<file path="src/rtl/ft_spi_pkg.sv">
// Shared types and constants for the FT2232 SPI slave.
package ft_spi_pkg;

    localparam int               BYTE_W          = 8;
    localparam int               CNT_W           = $clog2(BYTE_W);
    localparam logic [BYTE_W-1:0] IDLE_TX_DEFAULT = 8'hFF;

    typedef enum logic [1:0] {
        IDLE,
        ACTIVE,
        WAIT_IDLE
    } state_t;

endpackage

</file>
<file path="src/rtl/ft_spi_sync.sv">
// Multi-bit multi-stage synchronizer with rising/falling edge pulses on the
// synchronized value.
module ft_spi_sync #(
    parameter int               WIDTH     = 1,
    parameter int               STAGES    = 2,
    parameter logic [WIDTH-1:0] RESET_VAL = '0
) (
    input  logic             clk,
    input  logic             rst_n,
    input  logic [WIDTH-1:0] d,
    output logic [WIDTH-1:0] q,
    output logic [WIDTH-1:0] rise,
    output logic [WIDTH-1:0] fall
);

    logic [WIDTH-1:0] pipe [STAGES];
    logic [WIDTH-1:0] prev;

    // NOTE: every stage resets to the bus idle level; a partly reset pipeline
    // would release a phantom edge into the edge detector after reset.
    always_ff @(posedge clk or negedge rst_n) begin
        if (!rst_n) begin
            for (int i = 0; i < STAGES; i++) pipe[i] <= RESET_VAL;
            prev <= RESET_VAL;
        end else begin
            pipe[0] <= d;
            for (int i = 1; i < STAGES; i++) pipe[i] <= pipe[i-1];
            prev <= pipe[STAGES-1];
        end
    end

    assign q    = pipe[STAGES-1];
    assign rise = q & ~prev;
    assign fall = ~q & prev;

endmodule

</file>
<file path="src/rtl/ft_spi_slave.sv">
// SPI mode-0 slave for the FT2232 link, oversampled on the system clock.
// Optional FT_SPI_BYTE_COUNT_EN adds o_byte_count (bytes in current frame).
module ft_spi_slave
    import ft_spi_pkg::*;
#(
    parameter int                SYNC_STAGES = 2,
    parameter logic [BYTE_W-1:0] IDLE_TX     = IDLE_TX_DEFAULT
) (
    input  logic              clk,
    input  logic              rst_n,
    input  logic              i_FT_SCK,
    input  logic              i_FT_MOSI,
    input  logic              i_FT_CS,
    output logic              o_FT_MISO,
    output logic [BYTE_W-1:0] o_rx_data,
    output logic              o_rx_valid,
    input  logic              i_rx_ready,
    input  logic [BYTE_W-1:0] i_tx_data,
    input  logic              i_tx_valid,
    output logic              o_tx_ready,
    output logic              o_frame_start,
    output logic              o_frame_end,
    output logic              o_busy,
    output logic              o_overrun
`ifdef FT_SPI_BYTE_COUNT_EN
    ,
    output logic [15:0]       o_byte_count
`endif
);

    localparam int SETTLE_W = $clog2(SYNC_STAGES + 2);

    logic [2:0] pin_s, pin_rise, pin_fall;
    logic       sck_rise, sck_fall, mosi_s, cs_s, cs_rise, cs_fall;

    ft_spi_sync #(
        .WIDTH     (3),
        .STAGES    (SYNC_STAGES),
        .RESET_VAL (3'b100)
    ) u_sync (
        .clk   (clk),
        .rst_n (rst_n),
        .d     ({i_FT_CS, i_FT_MOSI, i_FT_SCK}),
        .q     (pin_s),
        .rise  (pin_rise),
        .fall  (pin_fall)
    );

    assign sck_rise = pin_rise[0];
    assign sck_fall = pin_fall[0];
    assign mosi_s   = pin_s[1];
    assign cs_s     = pin_s[2];
    assign cs_rise  = pin_rise[2];
    assign cs_fall  = pin_fall[2];

    logic unused_sync;
    assign unused_sync = ^{pin_s[0], pin_rise[1], pin_fall[1]};

    state_t               state_q, state_d;
    logic [SETTLE_W-1:0]  settle_cnt;
    logic                 settled;
    logic                 frame_start_w, frame_end_w;
    logic [CNT_W-1:0]     bit_cnt;
    logic [BYTE_W-2:0]    rx_shift;
    logic [BYTE_W-1:0]    tx_shift;
    logic                 load_pending;
    logic                 shifting, byte_done, load_req;

    // Until the synchronizer has filled, a low CS means a frame was already
    // running through reset and must be skipped.
    assign settled = (settle_cnt == SETTLE_W'(SYNC_STAGES + 1));

    always_ff @(posedge clk or negedge rst_n) begin
        if (!rst_n) begin
            state_q    <= IDLE;
            settle_cnt <= '0;
        end else begin
            state_q <= state_d;
            if (!settled) settle_cnt <= settle_cnt + SETTLE_W'(1);
        end
    end

    // NOTE: defaults first so every path assigns every output; no latches.
    always_comb begin
        state_d       = state_q;
        frame_start_w = 1'b0;
        frame_end_w   = 1'b0;
        case (state_q)
            IDLE: begin
                if (!settled) begin
                    if (!cs_s) state_d = WAIT_IDLE;
                end else if (cs_fall) begin
                    state_d       = ACTIVE;
                    frame_start_w = 1'b1;
                end
            end
            ACTIVE: begin
                if (cs_rise) begin
                    state_d     = IDLE;
                    frame_end_w = 1'b1;
                end
            end
            WAIT_IDLE: if (cs_s) state_d = IDLE;
            default:   state_d = IDLE;
        endcase
    end

    assign shifting  = (state_q == ACTIVE) && !frame_end_w;
    assign byte_done = shifting && sck_rise && (bit_cnt == CNT_W'(BYTE_W - 1));
    assign load_req  = frame_start_w || (shifting && sck_fall && load_pending);

    always_ff @(posedge clk or negedge rst_n) begin
        if (!rst_n) begin
            bit_cnt       <= '0;
            rx_shift      <= '0;
            tx_shift      <= IDLE_TX;
            load_pending  <= 1'b0;
            o_rx_data     <= '0;
            o_rx_valid    <= 1'b0;
            o_overrun     <= 1'b0;
            o_tx_ready    <= 1'b0;
            o_frame_start <= 1'b0;
            o_frame_end   <= 1'b0;
        end else begin
            o_frame_start <= frame_start_w;
            o_frame_end   <= frame_end_w;
            o_tx_ready    <= 1'b0;

            if (load_req) begin
                tx_shift   <= i_tx_valid ? i_tx_data : IDLE_TX;
                o_tx_ready <= i_tx_valid;
            end else if (shifting && sck_fall) begin
                tx_shift <= {tx_shift[BYTE_W-2:0], 1'b1};
            end

            if (frame_start_w || frame_end_w) begin
                bit_cnt      <= '0;
                load_pending <= 1'b0;
            end else if (shifting && sck_rise) begin
                rx_shift <= {rx_shift[BYTE_W-3:0], mosi_s};
                bit_cnt  <= bit_cnt + CNT_W'(1);
                if (byte_done) load_pending <= 1'b1;
            end else if (shifting && sck_fall) begin
                load_pending <= 1'b0;
            end

            // Completion wins over a same-cycle handshake of the older byte.
            if (o_rx_valid && i_rx_ready) o_rx_valid <= 1'b0;
            if (byte_done) begin
                o_rx_data  <= {rx_shift, mosi_s};
                o_rx_valid <= 1'b1;
                if (o_rx_valid && !i_rx_ready) o_overrun <= 1'b1;
            end
        end
    end

    assign o_FT_MISO = (state_q == ACTIVE) ? tx_shift[BYTE_W-1] : 1'b1;
    assign o_busy    = (state_q == ACTIVE);

`ifdef FT_SPI_BYTE_COUNT_EN
    logic [15:0] byte_cnt;

    always_ff @(posedge clk or negedge rst_n) begin
        if (!rst_n) begin
            byte_cnt <= '0;
        end else if (frame_start_w) begin
            byte_cnt <= '0;
        end else if (byte_done && byte_cnt != 16'hFFFF) begin
            byte_cnt <= byte_cnt + 16'(1);
        end
    end

    assign o_byte_count = byte_cnt;
`endif

endmodule

</file>
<file path="config.mk">
export PLATFORM = ihp-sg13g2
export DESIGN_NAME = ft_spi_slave
export DESIGN_NICKNAME = d
export VERILOG_FILES = /design/src/rtl/ft_spi_pkg.sv /design/src/rtl/ft_spi_sync.sv /design/src/rtl/ft_spi_slave.sv
export SDC_FILE = /design/constraint.sdc
export NUM_CORES = 1
export LEC_CHECK = 0
export BUFFER_PORTS_ARGS = -buffer_cell sg13g2_buf_2
export CORE_MARGIN = 20
export CORE_UTILIZATION = 59
export DETAILED_ROUTE_END_ITERATION = 6
export GPL_TIMING_DRIVEN = 0
export PLACE_DENSITY = 0.84
export SYNTH_ARGS = -nofsm -noshare
export SYNTH_HDL_FRONTEND = slang
export SYNTH_SLANG_ARGS = --single-unit
</file>
<file path="constraint.sdc">
create_clock -name clk -period 2.3 [get_ports clk]
set_input_delay 0.23 -clock clk [delete_from_list [all_inputs] [get_ports clk]]
set_output_delay 0.23 -clock clk [all_outputs]
set_load 0.02 [all_outputs]
</file>
======== After elaboration in Yosys (flattened, before gate mapping) ========
Cells that the tools add are included.
word-level totals
  bits in registers ....................... 45
  bits of input ports ..................... 15
  logic and storage cells ................. 75
operators by class
  $add $sub $neg .......................... 2
  eq/ne operators ......................... 9
  multiplexer cells ....................... 24
  bitwise logic cells ..................... 5
  reduce and logical (&&, ||, !) cells .... 20
operators with widths
  kind                                                 count
  two-way mux 8 bit                                    3
  two-way mux 1 bit                                    13
  two-way mux 2 bit                                    5
  logical AND 1 bit                                    7
  AND 3 bit                                            2
  two-way mux 3 bit                                    2
  != test 3 bit, second input constant                 2
  NOT 3 bit                                            2
  case mux 2 bit (3 select lines)                      1
  AND reduction 2 bit                                  3
  nonzero test 2 bit                                   3
  equality test 2 bit, second input constant           2
  != test 2 x 1 -> 1 bit, second input constant        2
  AND reduction 4 bit                                  1
  adder 3 x 1 -> 3 bit, second input constant          1
  equality test 3 bit, second input constant           1
  != test 3 x 2 -> 1 bit, second input constant        1
  nonzero test 3 bit                                   1
  adder 2 x 1 -> 2 bit, second input constant          1
  equality test 2 x 1 -> 1 bit, second input constant  1
  logical NOT 1 bit                                    2
  logical NOT 2 bit                                    1
  logical OR 1 bit                                     2
  NOT 1 bit                                            1

======== Longest topological paths before layout ========
Gate-level depths: netlist of run 1.
  word-level depth ........................ 11
  gate-level depth with buffers ........... 6
  gate-level depth less buffers ........... 5

======== Hierarchy ========
From an unflattened synthesis of run 1, not the netlist that was laid out.
unflattened totals
  cells, all modules ...................... 162
  area, all modules ....................... 3,434.7 um^2
modules (own cells, without submodules)
  module        times used  cells an instance  area an instance (um^2)  seq. area each (um^2)
  ft_spi_slave  1           142                2,899.4                  1,763.6
  ft_spi_sync   1           20                 535.2                    440.9

======== Least setup slack after synthesis of run 1 ========
Ideal clock, no wire load.
  kind .................................... reg-to-reg
  start point ............................. register state_q[1]
  end point ............................... register tx_shift[0]
  data arrival time ....................... 0.824 ns
  data required time ...................... 2.173 ns
  slack ................................... 1.349 ns
  stages on the path, launching flop included .. 7
  buffers on the path ..................... 1
  cell sequence ........................... dfrbpq_1 > nand2b_2 > inv_2 > nand4_1 > buf_4 > a21o_1 > o21ai_1
on the way
  longest elaborated chain between the ends .. 8
  elaborated cells between the ends (all ways) .. 11
ends and longest elaborated chain
  what                                                            line                                      RTL
  start: declaration                                              ft_spi_slave.sv:59                        state_t state_q, state_d;
  start signal: assignment                                        ft_spi_slave.sv:78                        state_q <= state_d;
  equality test 2 x 1 -> 1 bit (*)                                -
  named net o_busy                                                ft_spi_slave.sv:23                        output logic o_busy,
  two-way mux 1 bit                                               ft_spi_slave.sv:88                        case (state_q)
  logical NOT 1 bit                                               ft_spi_slave.sv:108                       assign shifting = (state_q == ACTIVE) && !frame_end_w;
  logical AND 1 bit (*)                                           ft_spi_slave.sv:108
  logical AND 1 bit (*)                                           ft_spi_slave.sv:110, ft_spi_slave.sv:132
  logical AND 1 bit                                               ft_spi_slave.sv:110                       assign load_req = frame_start_w || (shifting && sck_fall && load_pending);
  logical OR 1 bit                                                ft_spi_slave.sv:110
  two-way mux 8 bit / nonzero test 2 bit (equally long branches)  -
  end signal: assignment                                          ft_spi_slave.sv:130                       tx_shift <= i_tx_valid ? i_tx_data : IDLE_TX;
  end signal: assignment                                          ft_spi_slave.sv:133                       tx_shift <= {tx_shift[BYTE_W-2:0], 1'b1};
  end: declaration                                                ft_spi_slave.sv:65                        logic [BYTE_W-1:0] tx_shift;
Mark *: on every way through the listed nets, which the timed path passes. The rest lies on a longest branch.
A chain may end at the register's enable or synchronous reset.

======== Worst setup path in the final report of run 1 ========
  start point ............................. register state_q[1]
  end point ............................... register o_rx_data[2]
on the way
  longest elaborated chain between the ends .. 6
ends and longest elaborated chain
  what                                line                                     RTL
  equality test 2 x 1 -> 1 bit (*)    ft_spi_slave.sv:88, ft_spi_slave.sv:108
  two-way mux 1 bit                   ft_spi_slave.sv:88
  logical NOT 1 bit                   ft_spi_slave.sv:108
  logical AND 1 bit (*)               ft_spi_slave.sv:108
  logical AND 1 bit (*) (2 in a row)  ft_spi_slave.sv:109                      assign byte_done = shifting && sck_rise && (bit_cnt == CNT_W'(BYTE_W - 1));
  end signal: assignment              ft_spi_slave.sv:150                      o_rx_data <= {rx_shift, mosi_s};
  end: declaration                    ft_spi_slave.sv:15                       output logic [BYTE_W-1:0] o_rx_data,
Every way passes the cells marked *; elsewhere a longest branch is shown, timed or not.

==> flow_metrics.py, run 1 <==
metrics = {
    "drt": {
        "detailedRoute.firstIterationViolations": 106,
        "ant_nets": 0,
        "metal4_length_um": 59,
        "route.detailed.drc": 0,
        "detail_route.wirelength_mm": 4.96,
        "metal3WireLength_mm": 2.29,
        "wirelength_metal2_mm": 2.61,
        "first_pass_iters": 4,
        "wl_per_cell_um": 24.1,
        "viasPerCell": 5.96,
        "detailroute.via_count": 1227,
    },
    "synth": {
        "synth.yosys.seq_area_share": 0.657,
        "synthesis.yosys.warnings": 1,
        "yosys_most_used_dff": "sg13g2_dfrbpq_1",
        "yosysTopAreaCell": "sg13g2_dfrbpq_1",
        "synth_top_area_share": 0.657,
        "synth_seq_cells": 44,
        "synth_area_leaders": "sg13g2_dfrbpq_1 66%, sg13g2_mux2_1 8.3%, sg13g2_o21ai_1 5.0%",
        "synth_nets": 166,
        "syn_inst": 151,
        "syn-mean-instance-area_um2": 21.7,
        "yosysMostFrequentCell": "sg13g2_dfrbpq_1",
        "post_synth_most_frequent_cells": "44 x sg13g2_dfrbpq_1, 18 x sg13g2_o21ai_1, 15 x sg13g2_mux2_1",
        "netlist_area_um2": 3280,
        "synth_cell_type_count": 29,
    },
    "grt": {
        "globalRoute.totalOverflow": 0,
        "grt_use_total": 0.0583,
        "antenna_found_initial": 0,
        "first_global_vias": 1367,
        "grt_max_degree": 9,
        "grt_pass1_wl_mm": 8.24,
    },
    "setup_path": {
        "cp_data_required_time_ns": 2.40,
        "crit_path_end_kind": "flip-flop",
        "critical_path_type": "flip-flop to flip-flop",
        "arrival_time_of_data_at_the_critical_path_endpoint_ns": 1.33,
        "critPathMaxStageDelay_ns": 0.24,
        "critical_path.slowest_cell": "sg13g2_nor4_2",
        "path_cells": "nand2b_2 -> nor4_2 -> nand2_2 -> buf_8 -> buf_1 -> mux2_1",
        "critical_path.reg2reg.startpoint": "state_q[1]",
        "worstSetupPathDepth": 6,
        "worst_r2r_path_depth": 6,
        "critical_path.startpoint_type": "flip-flop",
        "path_buf_inv": 2,
        "r2r_slack_ns": 1.07,
        "critical_path.reg2reg.endpoint": "o_rx_data[2]",
        "cp_max_fo": 8,
        "timing.critical_path.max_delay_family": "simple AND/OR/NAND/NOR gates",
    },
    "layout": {
        "area_growth_pct": 15.5,
        "diodes": 0,
        "total_of_fill_cells_in_the_finished_design": 227,
        "nets": 219,
        "post_route_cells_drive_above_1_share": 0.233,
        "postLayoutCoreUtil": 0.710,
    },
    "worst_hold_path": {
        "hold_class": "input port to flip-flop",
        "min_delay_worst_endpoint": "u_sync.pipe[3]",
        "hold_depth": 1,
        "hp-start": "i_FT_SCK",
    },
    "power": {
        "p_leak_uw": 0.123,
        "cellPowerDensity_nw_per_um2": 439,
        "total_power_uw": 1660,
        "worst_ir_drop_vdd_v": 0.00439,
    },
    "timing": {
        "layout_worst_path_cycle_share": 0.534,
        "worst-slew-pin-transition_ns": 0.344,
        "max_fanout_violation_count": 0,
        "max_clock_freq_mhz": 814,
        "setup_slack_ns": 1.07,
        "fin_crit_ns": 1.23,
        "fin_setup_tns_ns": 0,
        "rsz0062_at_grt": "no",
        "number_of_pins_with_negative_max_slew_slack_in_the_final_report": 0,
        "fin_worst_skew_ns": 0.00380,
        "max-slew-margin-rel": 0.863,
        "final-setup-viol-count": 0,
        "final-hold-violation-count": 0,
    },
    "clock_tree": {
        "numCtsBuffers": 9,
        "cts_num_sinks": 44,
        "cts.root.buffer_cell": "sg13g2_buf_4",
        "post-cts-setup-buffers": 0,
        "cts.repair.resized": 0,
        "clock_tree.htree_level_count": 3,
        "clock_tree.buffer_depth": 2,
        "cts_tree": "built",
        "clock_latency_ns": 0.22,
        "cts.reportedPaths.clkPinSlew_ns": 0.04,
        "number_of_buffers_inserted_for_hold_repair_after_clock_tree_synthesis": 0,
    },
    "outcome": {
        "outcome": "finished, final reports clean",
    },
    "die": {
        "die_h_um": 115,
        "coreArea_um2": 5340,
        "floorplan.initialDensity": 0.614,
        "floorplan.tapcells": 0,
        "rows": 19,
        "number_of_top_level_pins": 30,
        "die_w_um": 115,
        "fp.dieArea_um2": 13100,
    },
    "run": {
        "maxCapViolations": 0,
    },
    "place": {
        "detailedPlacementHpwl_mm": 3.85,
        "placement.setup.worst_slack_ns": 1.07,
        "gp_congestion": 0.506,
        "port-buffer-count": 29,
    },
}
-- registers in the layout (all words and copies together) (netlist names) --
register / flops
load_pending: 1
o_rx_data: 8
u_sync.q: 3
rx_shift: 7
o_frame_start: 1
u_sync.pipe: 3
o_rx_valid: 1
o_tx_ready: 1
state_q: 2
o_overrun: 1
u_sync.prev: 2
tx_shift: 8
settle_cnt: 2
bit_cnt: 3
o_frame_end: 1
-- stage by stage --
stage / hold WS (ns) / instance area (um2) / instances
final: 0.0963 / 3790 / 206
after global routing: 0.0709 / 3790 / 206
after CTS: 0.0884 / 3790 / 206
after detailed placement: 0.184 / 3640 / 193
after global placement: 0.185 / 3550 / 180
after floorplan: 0.184 / 3280 / 151
-- where the power goes --
group          total (uW)  switching (uW)  internal [uW]
logic                 160            84.5           75.6
clock network         308             159            149
registers            1200            34.4           1160
-- cell usage in the layout, fill, tap and decap left out, drive strengths merged --
| master | Yosys | routed |
|---|---|---|
| nand2b | 6 | 6 |
| or2 | 2 | 2 |
| nand2 | 5 | 5 |
| nand4 | 1 | 1 |
| mux2 | 15 | 15 |
| dfrbpq | 44 | 44 |
| a22oi | 7 | 7 |
| nand3b | 1 | 1 |
| nand3 | 1 | 1 |
| xnor2 | 3 | 3 |
| and2 | 1 | 1 |
| nor2 | 11 | 11 |
| o21ai | 18 | 18 |
| inv | 13 | 17 |
| nor4 | 2 | 2 |
| buf | 6 | 57 |
| a21o | 1 | 1 |
| nor3 | 2 | 2 |
| or3 | 1 | 1 |
| nor2b | 10 | 10 |
| a21oi | 1 | 1 |
-- layer usage --
| metal | vias to the layer above | share of wire | GRT usage |
|---|---|---|---|
| Metal5 | - | 0 | 0 |
| Metal4 | 0 | 0.012 | 0 |
| Metal3 | 27 | 0.46 | 0.0973 |
| Metal2 | 549 | 0.53 | 0.141 |
| Metal1 | 651 | - | - |
-- how the worst max path moves through the flow --
stage | slack [ns] | endpoint | from
3_3_place_gp | 1.29 | o_rx_data[1] | state_q[1]
4_1_cts | 1.05 | o_rx_data[6] | state_q[1]
6_report | 1.07 | o_rx_data[2] | state_q[1]
2_1_floorplan | 1.35 | tx_shift[0] | state_q[1]
3_5_place_dp | 1.07 | o_rx_data[6] | state_q[1]
5_1_grt | 0.99 | o_rx_data[6] | state_q[1]
-- kinds of logic (layout without fill, tap and decap cells) --
kind of cell              count (synthesis)  count (layout)  share of synthesized area
DFF                                      44              44                      0.657
and+or+nand+nor                          43              43                      0.124
AOI/OAI and AO/OA                        27              27                     0.0795
buffers and inverters                    19              74                     0.0437
muxes                                    15              15                     0.0829
xor gates and xnor gates                  3               3                     0.0133
-- worst register-to-register path: cells and delay by family, from the launching register on --
| family | cells | stage delay [ns] |
|---|---|---|
| muxes | 1 | 0.17 |
| DFF | 1 | 0.18 |
| and+or+nand+nor | 3 | 0.50 |
| buffers and inverters | 2 | 0.26 |
-- final cells by class --
class / instances / area (um2) / share of cell area
flip-flops and latches: 44 / 2160 / 0.568
clock inverters: 4 / 21.8 / 0.00574
multi-input cells: 88 / 983 / 0.259
repair buffers: 42 / 357 / 0.0943
clock buffers: 9 / 131 / 0.0344
plain buffers: 6 / 68.9 / 0.0182
inverters: 13 / 74.4 / 0.0196
No activity file was read; power rests on OpenSTA's default activity.
==> inputs of run 2 (changes only) <==
ABC_AREA = 1   (was unset)
CORE_UTILIZATION = 55   (was 59)
PLACE_DENSITY = 0.78   (was 0.84)
clock period = 1.2 ns   (was 2.3 ns; I/O delays follow)
==> run 2 against run 1 <==
  * Sequential cell count did not move
  * Largest power group unchanged
  * Sequential power rose by 93%
  * Clock-buffer cell count unchanged
  * Critical path type unchanged
  * Wire length grew 3.1%
  * Sequential share of layout area fell by 3.1 points
  * Non-clock buffer count increased by 5
  * Power rose by 98%
  * First-iteration DRC count shrank 66%
==> flow_metrics.py, run 2 <==
metrics = {
    "synth": {
        "syn-mean-instance-area_um2": 17.2,
        "synth_nets": 213,
        "netlist_area_um2": 3400,
        "synth_cell_type_count": 20,
        "synth_top_area_share": 0.634,
        "yosysTopAreaCell": "sg13g2_dfrbpq_1",
        "synthesis.yosys.warnings": 1,
        "synth_area_leaders": "sg13g2_dfrbpq_1 63%, sg13g2_nand2_1 7.0%, sg13g2_nor2b_1 4.5%",
        "synth.yosys.seq_area_share": 0.634,
        "syn_inst": 198,
        "synth_seq_cells": 44,
        "yosys_most_used_dff": "sg13g2_dfrbpq_1",
        "yosysMostFrequentCell": "sg13g2_dfrbpq_1",
        "post_synth_most_frequent_cells": "44 x sg13g2_dfrbpq_1, 33 x sg13g2_nand2_1, 27 x sg13g2_inv_1",
    },
    "clock_tree": {
        "clock_tree.buffer_depth": 2,
        "cts.reportedPaths.clkPinSlew_ns": 0.04,
        "numCtsBuffers": 9,
        "clock_tree.htree_level_count": 3,
        "cts_num_sinks": 44,
        "cts.root.buffer_cell": "sg13g2_buf_4",
        "cts_tree": "built",
        "clock_latency_ns": 0.23,
    },
    "worst_hold_path": {
        "hold_class": "input port to flip-flop",
    },
    "grt": {
        "globalRoute.totalOverflow": 0,
        "first_global_vias": 1385,
        "antenna_found_initial": 0,
        "grt_max_degree": 9,
        "grt_pass1_wl_mm": 8.28,
        "grt_use_total": 0.0547,
    },
    "layout": {
        "diodes": 0,
        "area_growth_pct": 17.8,
        "nets": 273,
        "most-common-layout-cells": "44 x sg13g2_dfrbpq_1, 35 x sg13g2_buf_2, 32 x sg13g2_nand2_1, 31 x sg13g2_inv_1",
        "post_route_cells_drive_above_1_share": 0.238,
        "stdcell_area_um2": 4010,
        "mostFrequentLayoutCell": "sg13g2_dfrbpq_1",
        "top_regs": "o_rx_data x8, tx_shift x8, rx_shift x7",
    },
    "timing": {
        "max-slew-margin-rel": 0.906,
        "worst-slew-pin-transition_ns": 0.235,
        "fin_worst_skew_ns": 0.00664,
        "final-hold-violation-count": 0,
        "number_of_pins_with_negative_max_slew_slack_in_the_final_report": 0,
        "max_fanout_violation_count": 0,
        "final-setup-viol-count": 0,
        "timing.hold.ws_ns": 0.0857,
        "layout_worst_path_cycle_share": 0.911,
        "fin_crit_ns": 1.09,
        "fin_setup_tns_ns": 0,
        "max_clock_freq_mhz": 915,
    },
    "power": {
        "cellPowerDensity_nw_per_um2": 822,
        "p_leak_uw": 0.144,
        "worst_ir_drop_vdd_v": 0.0131,
    },
    "drt": {
        "wl_per_cell_um": 19.7,
        "metal3WireLength_mm": 2.18,
        "viasPerCell": 5.07,
        "detailroute.via_count": 1317,
        "metal4_length_um": 0,
        "route.detailed.drc": 0,
        "first_pass_iters": 4,
        "wirelength_metal2_mm": 2.94,
        "detailedRoute.firstIterationViolations": 36,
        "ant_nets": 0,
        "detail_route.wirelength_mm": 5.12,
    },
    "place": {
        "gp_congestion": 0.505,
        "detailed_place.area_um2": 3770,
        "port-buffer-count": 29,
        "detailedPlacementHpwl_mm": 3.89,
    },
    "die": {
        "rows": 20,
        "number_of_top_level_pins": 30,
        "coreArea_um2": 5910,
        "die_w_um": 119,
        "fp.dieArea_um2": 14100,
        "die_h_um": 119,
        "floorplan.initialDensity": 0.575,
        "floorplan.tapcells": 0,
    },
    "setup_path": {
        "cp_data_required_time_ns": 1.30,
        "cp_max_fo": 8,
        "crit_path_end_kind": "flip-flop",
        "critical_path.startpoint_type": "flip-flop",
        "arrival_time_of_data_at_the_critical_path_endpoint_ns": 1.20,
        "critical_path_type": "flip-flop to flip-flop",
    },
    "outcome": {
        "outcome": "finished, final reports clean",
    },
    "run": {
        "maxCapViolations": 0,
    },
}
## run 2: logic make-up after synthesis
kind of cell	share of synthesized area
DFF	0.634
buffers and inverters	0.0688
and+or+nand+nor	0.243
AOI/OAI and AO/OA	0.0549
## run 2: repair_timing
action                                  in CTS  in global routing
pin swaps                                    0                  1
endpoints found under the setup margin       6                 18
hold buffers                                 3                  0
hold endpoints to repair                     3                  0
gates resized for setup                      1                  6
setup buffers                                0                  3
## run 2: cell type report
type,count,area [um2]
Buffer,4,47.2
Sequential cell,44,2160
Timing Repair Buffer,49,450
Clock inverter,4,21.8
Multi-Input combinational cell,118,1020
Fill cell,290,1910
Clock buffer,9,131
Inverter,32,187
## run 2: final timing paths
check,from,to,slack (ns),cells past startpoint
worst min register to register,u_sync.pipe[3],u_sync.q[0],0.20,0
worst max-delay path,state_q[0],o_rx_data[1],0.11,9
max in group asynchronous,rst_n,tx_shift[0],0.67,3
worst min-delay path,i_tx_data[0],tx_shift[0],0.09,3
min in group asynchronous,rst_n,rx_shift[6],0.21,2
worst max register to register,state_q[0],o_rx_data[1],0.11,9
## run 2: power breakdown
group	total, uW	switching, uW	internal, uW
Clock	592	307	285
Combinational	394	198	196
Sequential	2310	66.1	2240
Total	3290	571	2720
## run 2: critical path, stage by stage (launching register included)
cell,delay [ns]
sg13g2_dfrbpq_1,0.22
sg13g2_nand2_2,0.07
sg13g2_a21oi_2,0.12
sg13g2_nand2_2,0.12
sg13g2_inv_2,0.05
sg13g2_nand2b_2,0.05
sg13g2_buf_4,0.08
sg13g2_buf_1,0.13
sg13g2_nand2_1,0.07
sg13g2_o21ai_1,0.06
## run 2: stage by stage
stage,worst slack (ns),util,std cells,power (uW)
after floorplan,0.355,-,198,2590
after global placement,0.205,0.620,227,2690
after detailed placement,-0.0133,0.637,241,2710
after CTS,0.0295,0.671,257,3300
after global routing,-0.00980,0.678,260,3430
final,0.107,0.678,260,3290
## run 2: metal layers
layer / track usage / vias up / share of wire
Metal5: 0 / - / 0
Metal2: 0.143 / 552 / 0.57
Metal1: - / 765 / -
Metal3: 0.0836 / 0 / 0.43
Metal4: 0 / 0 / 0
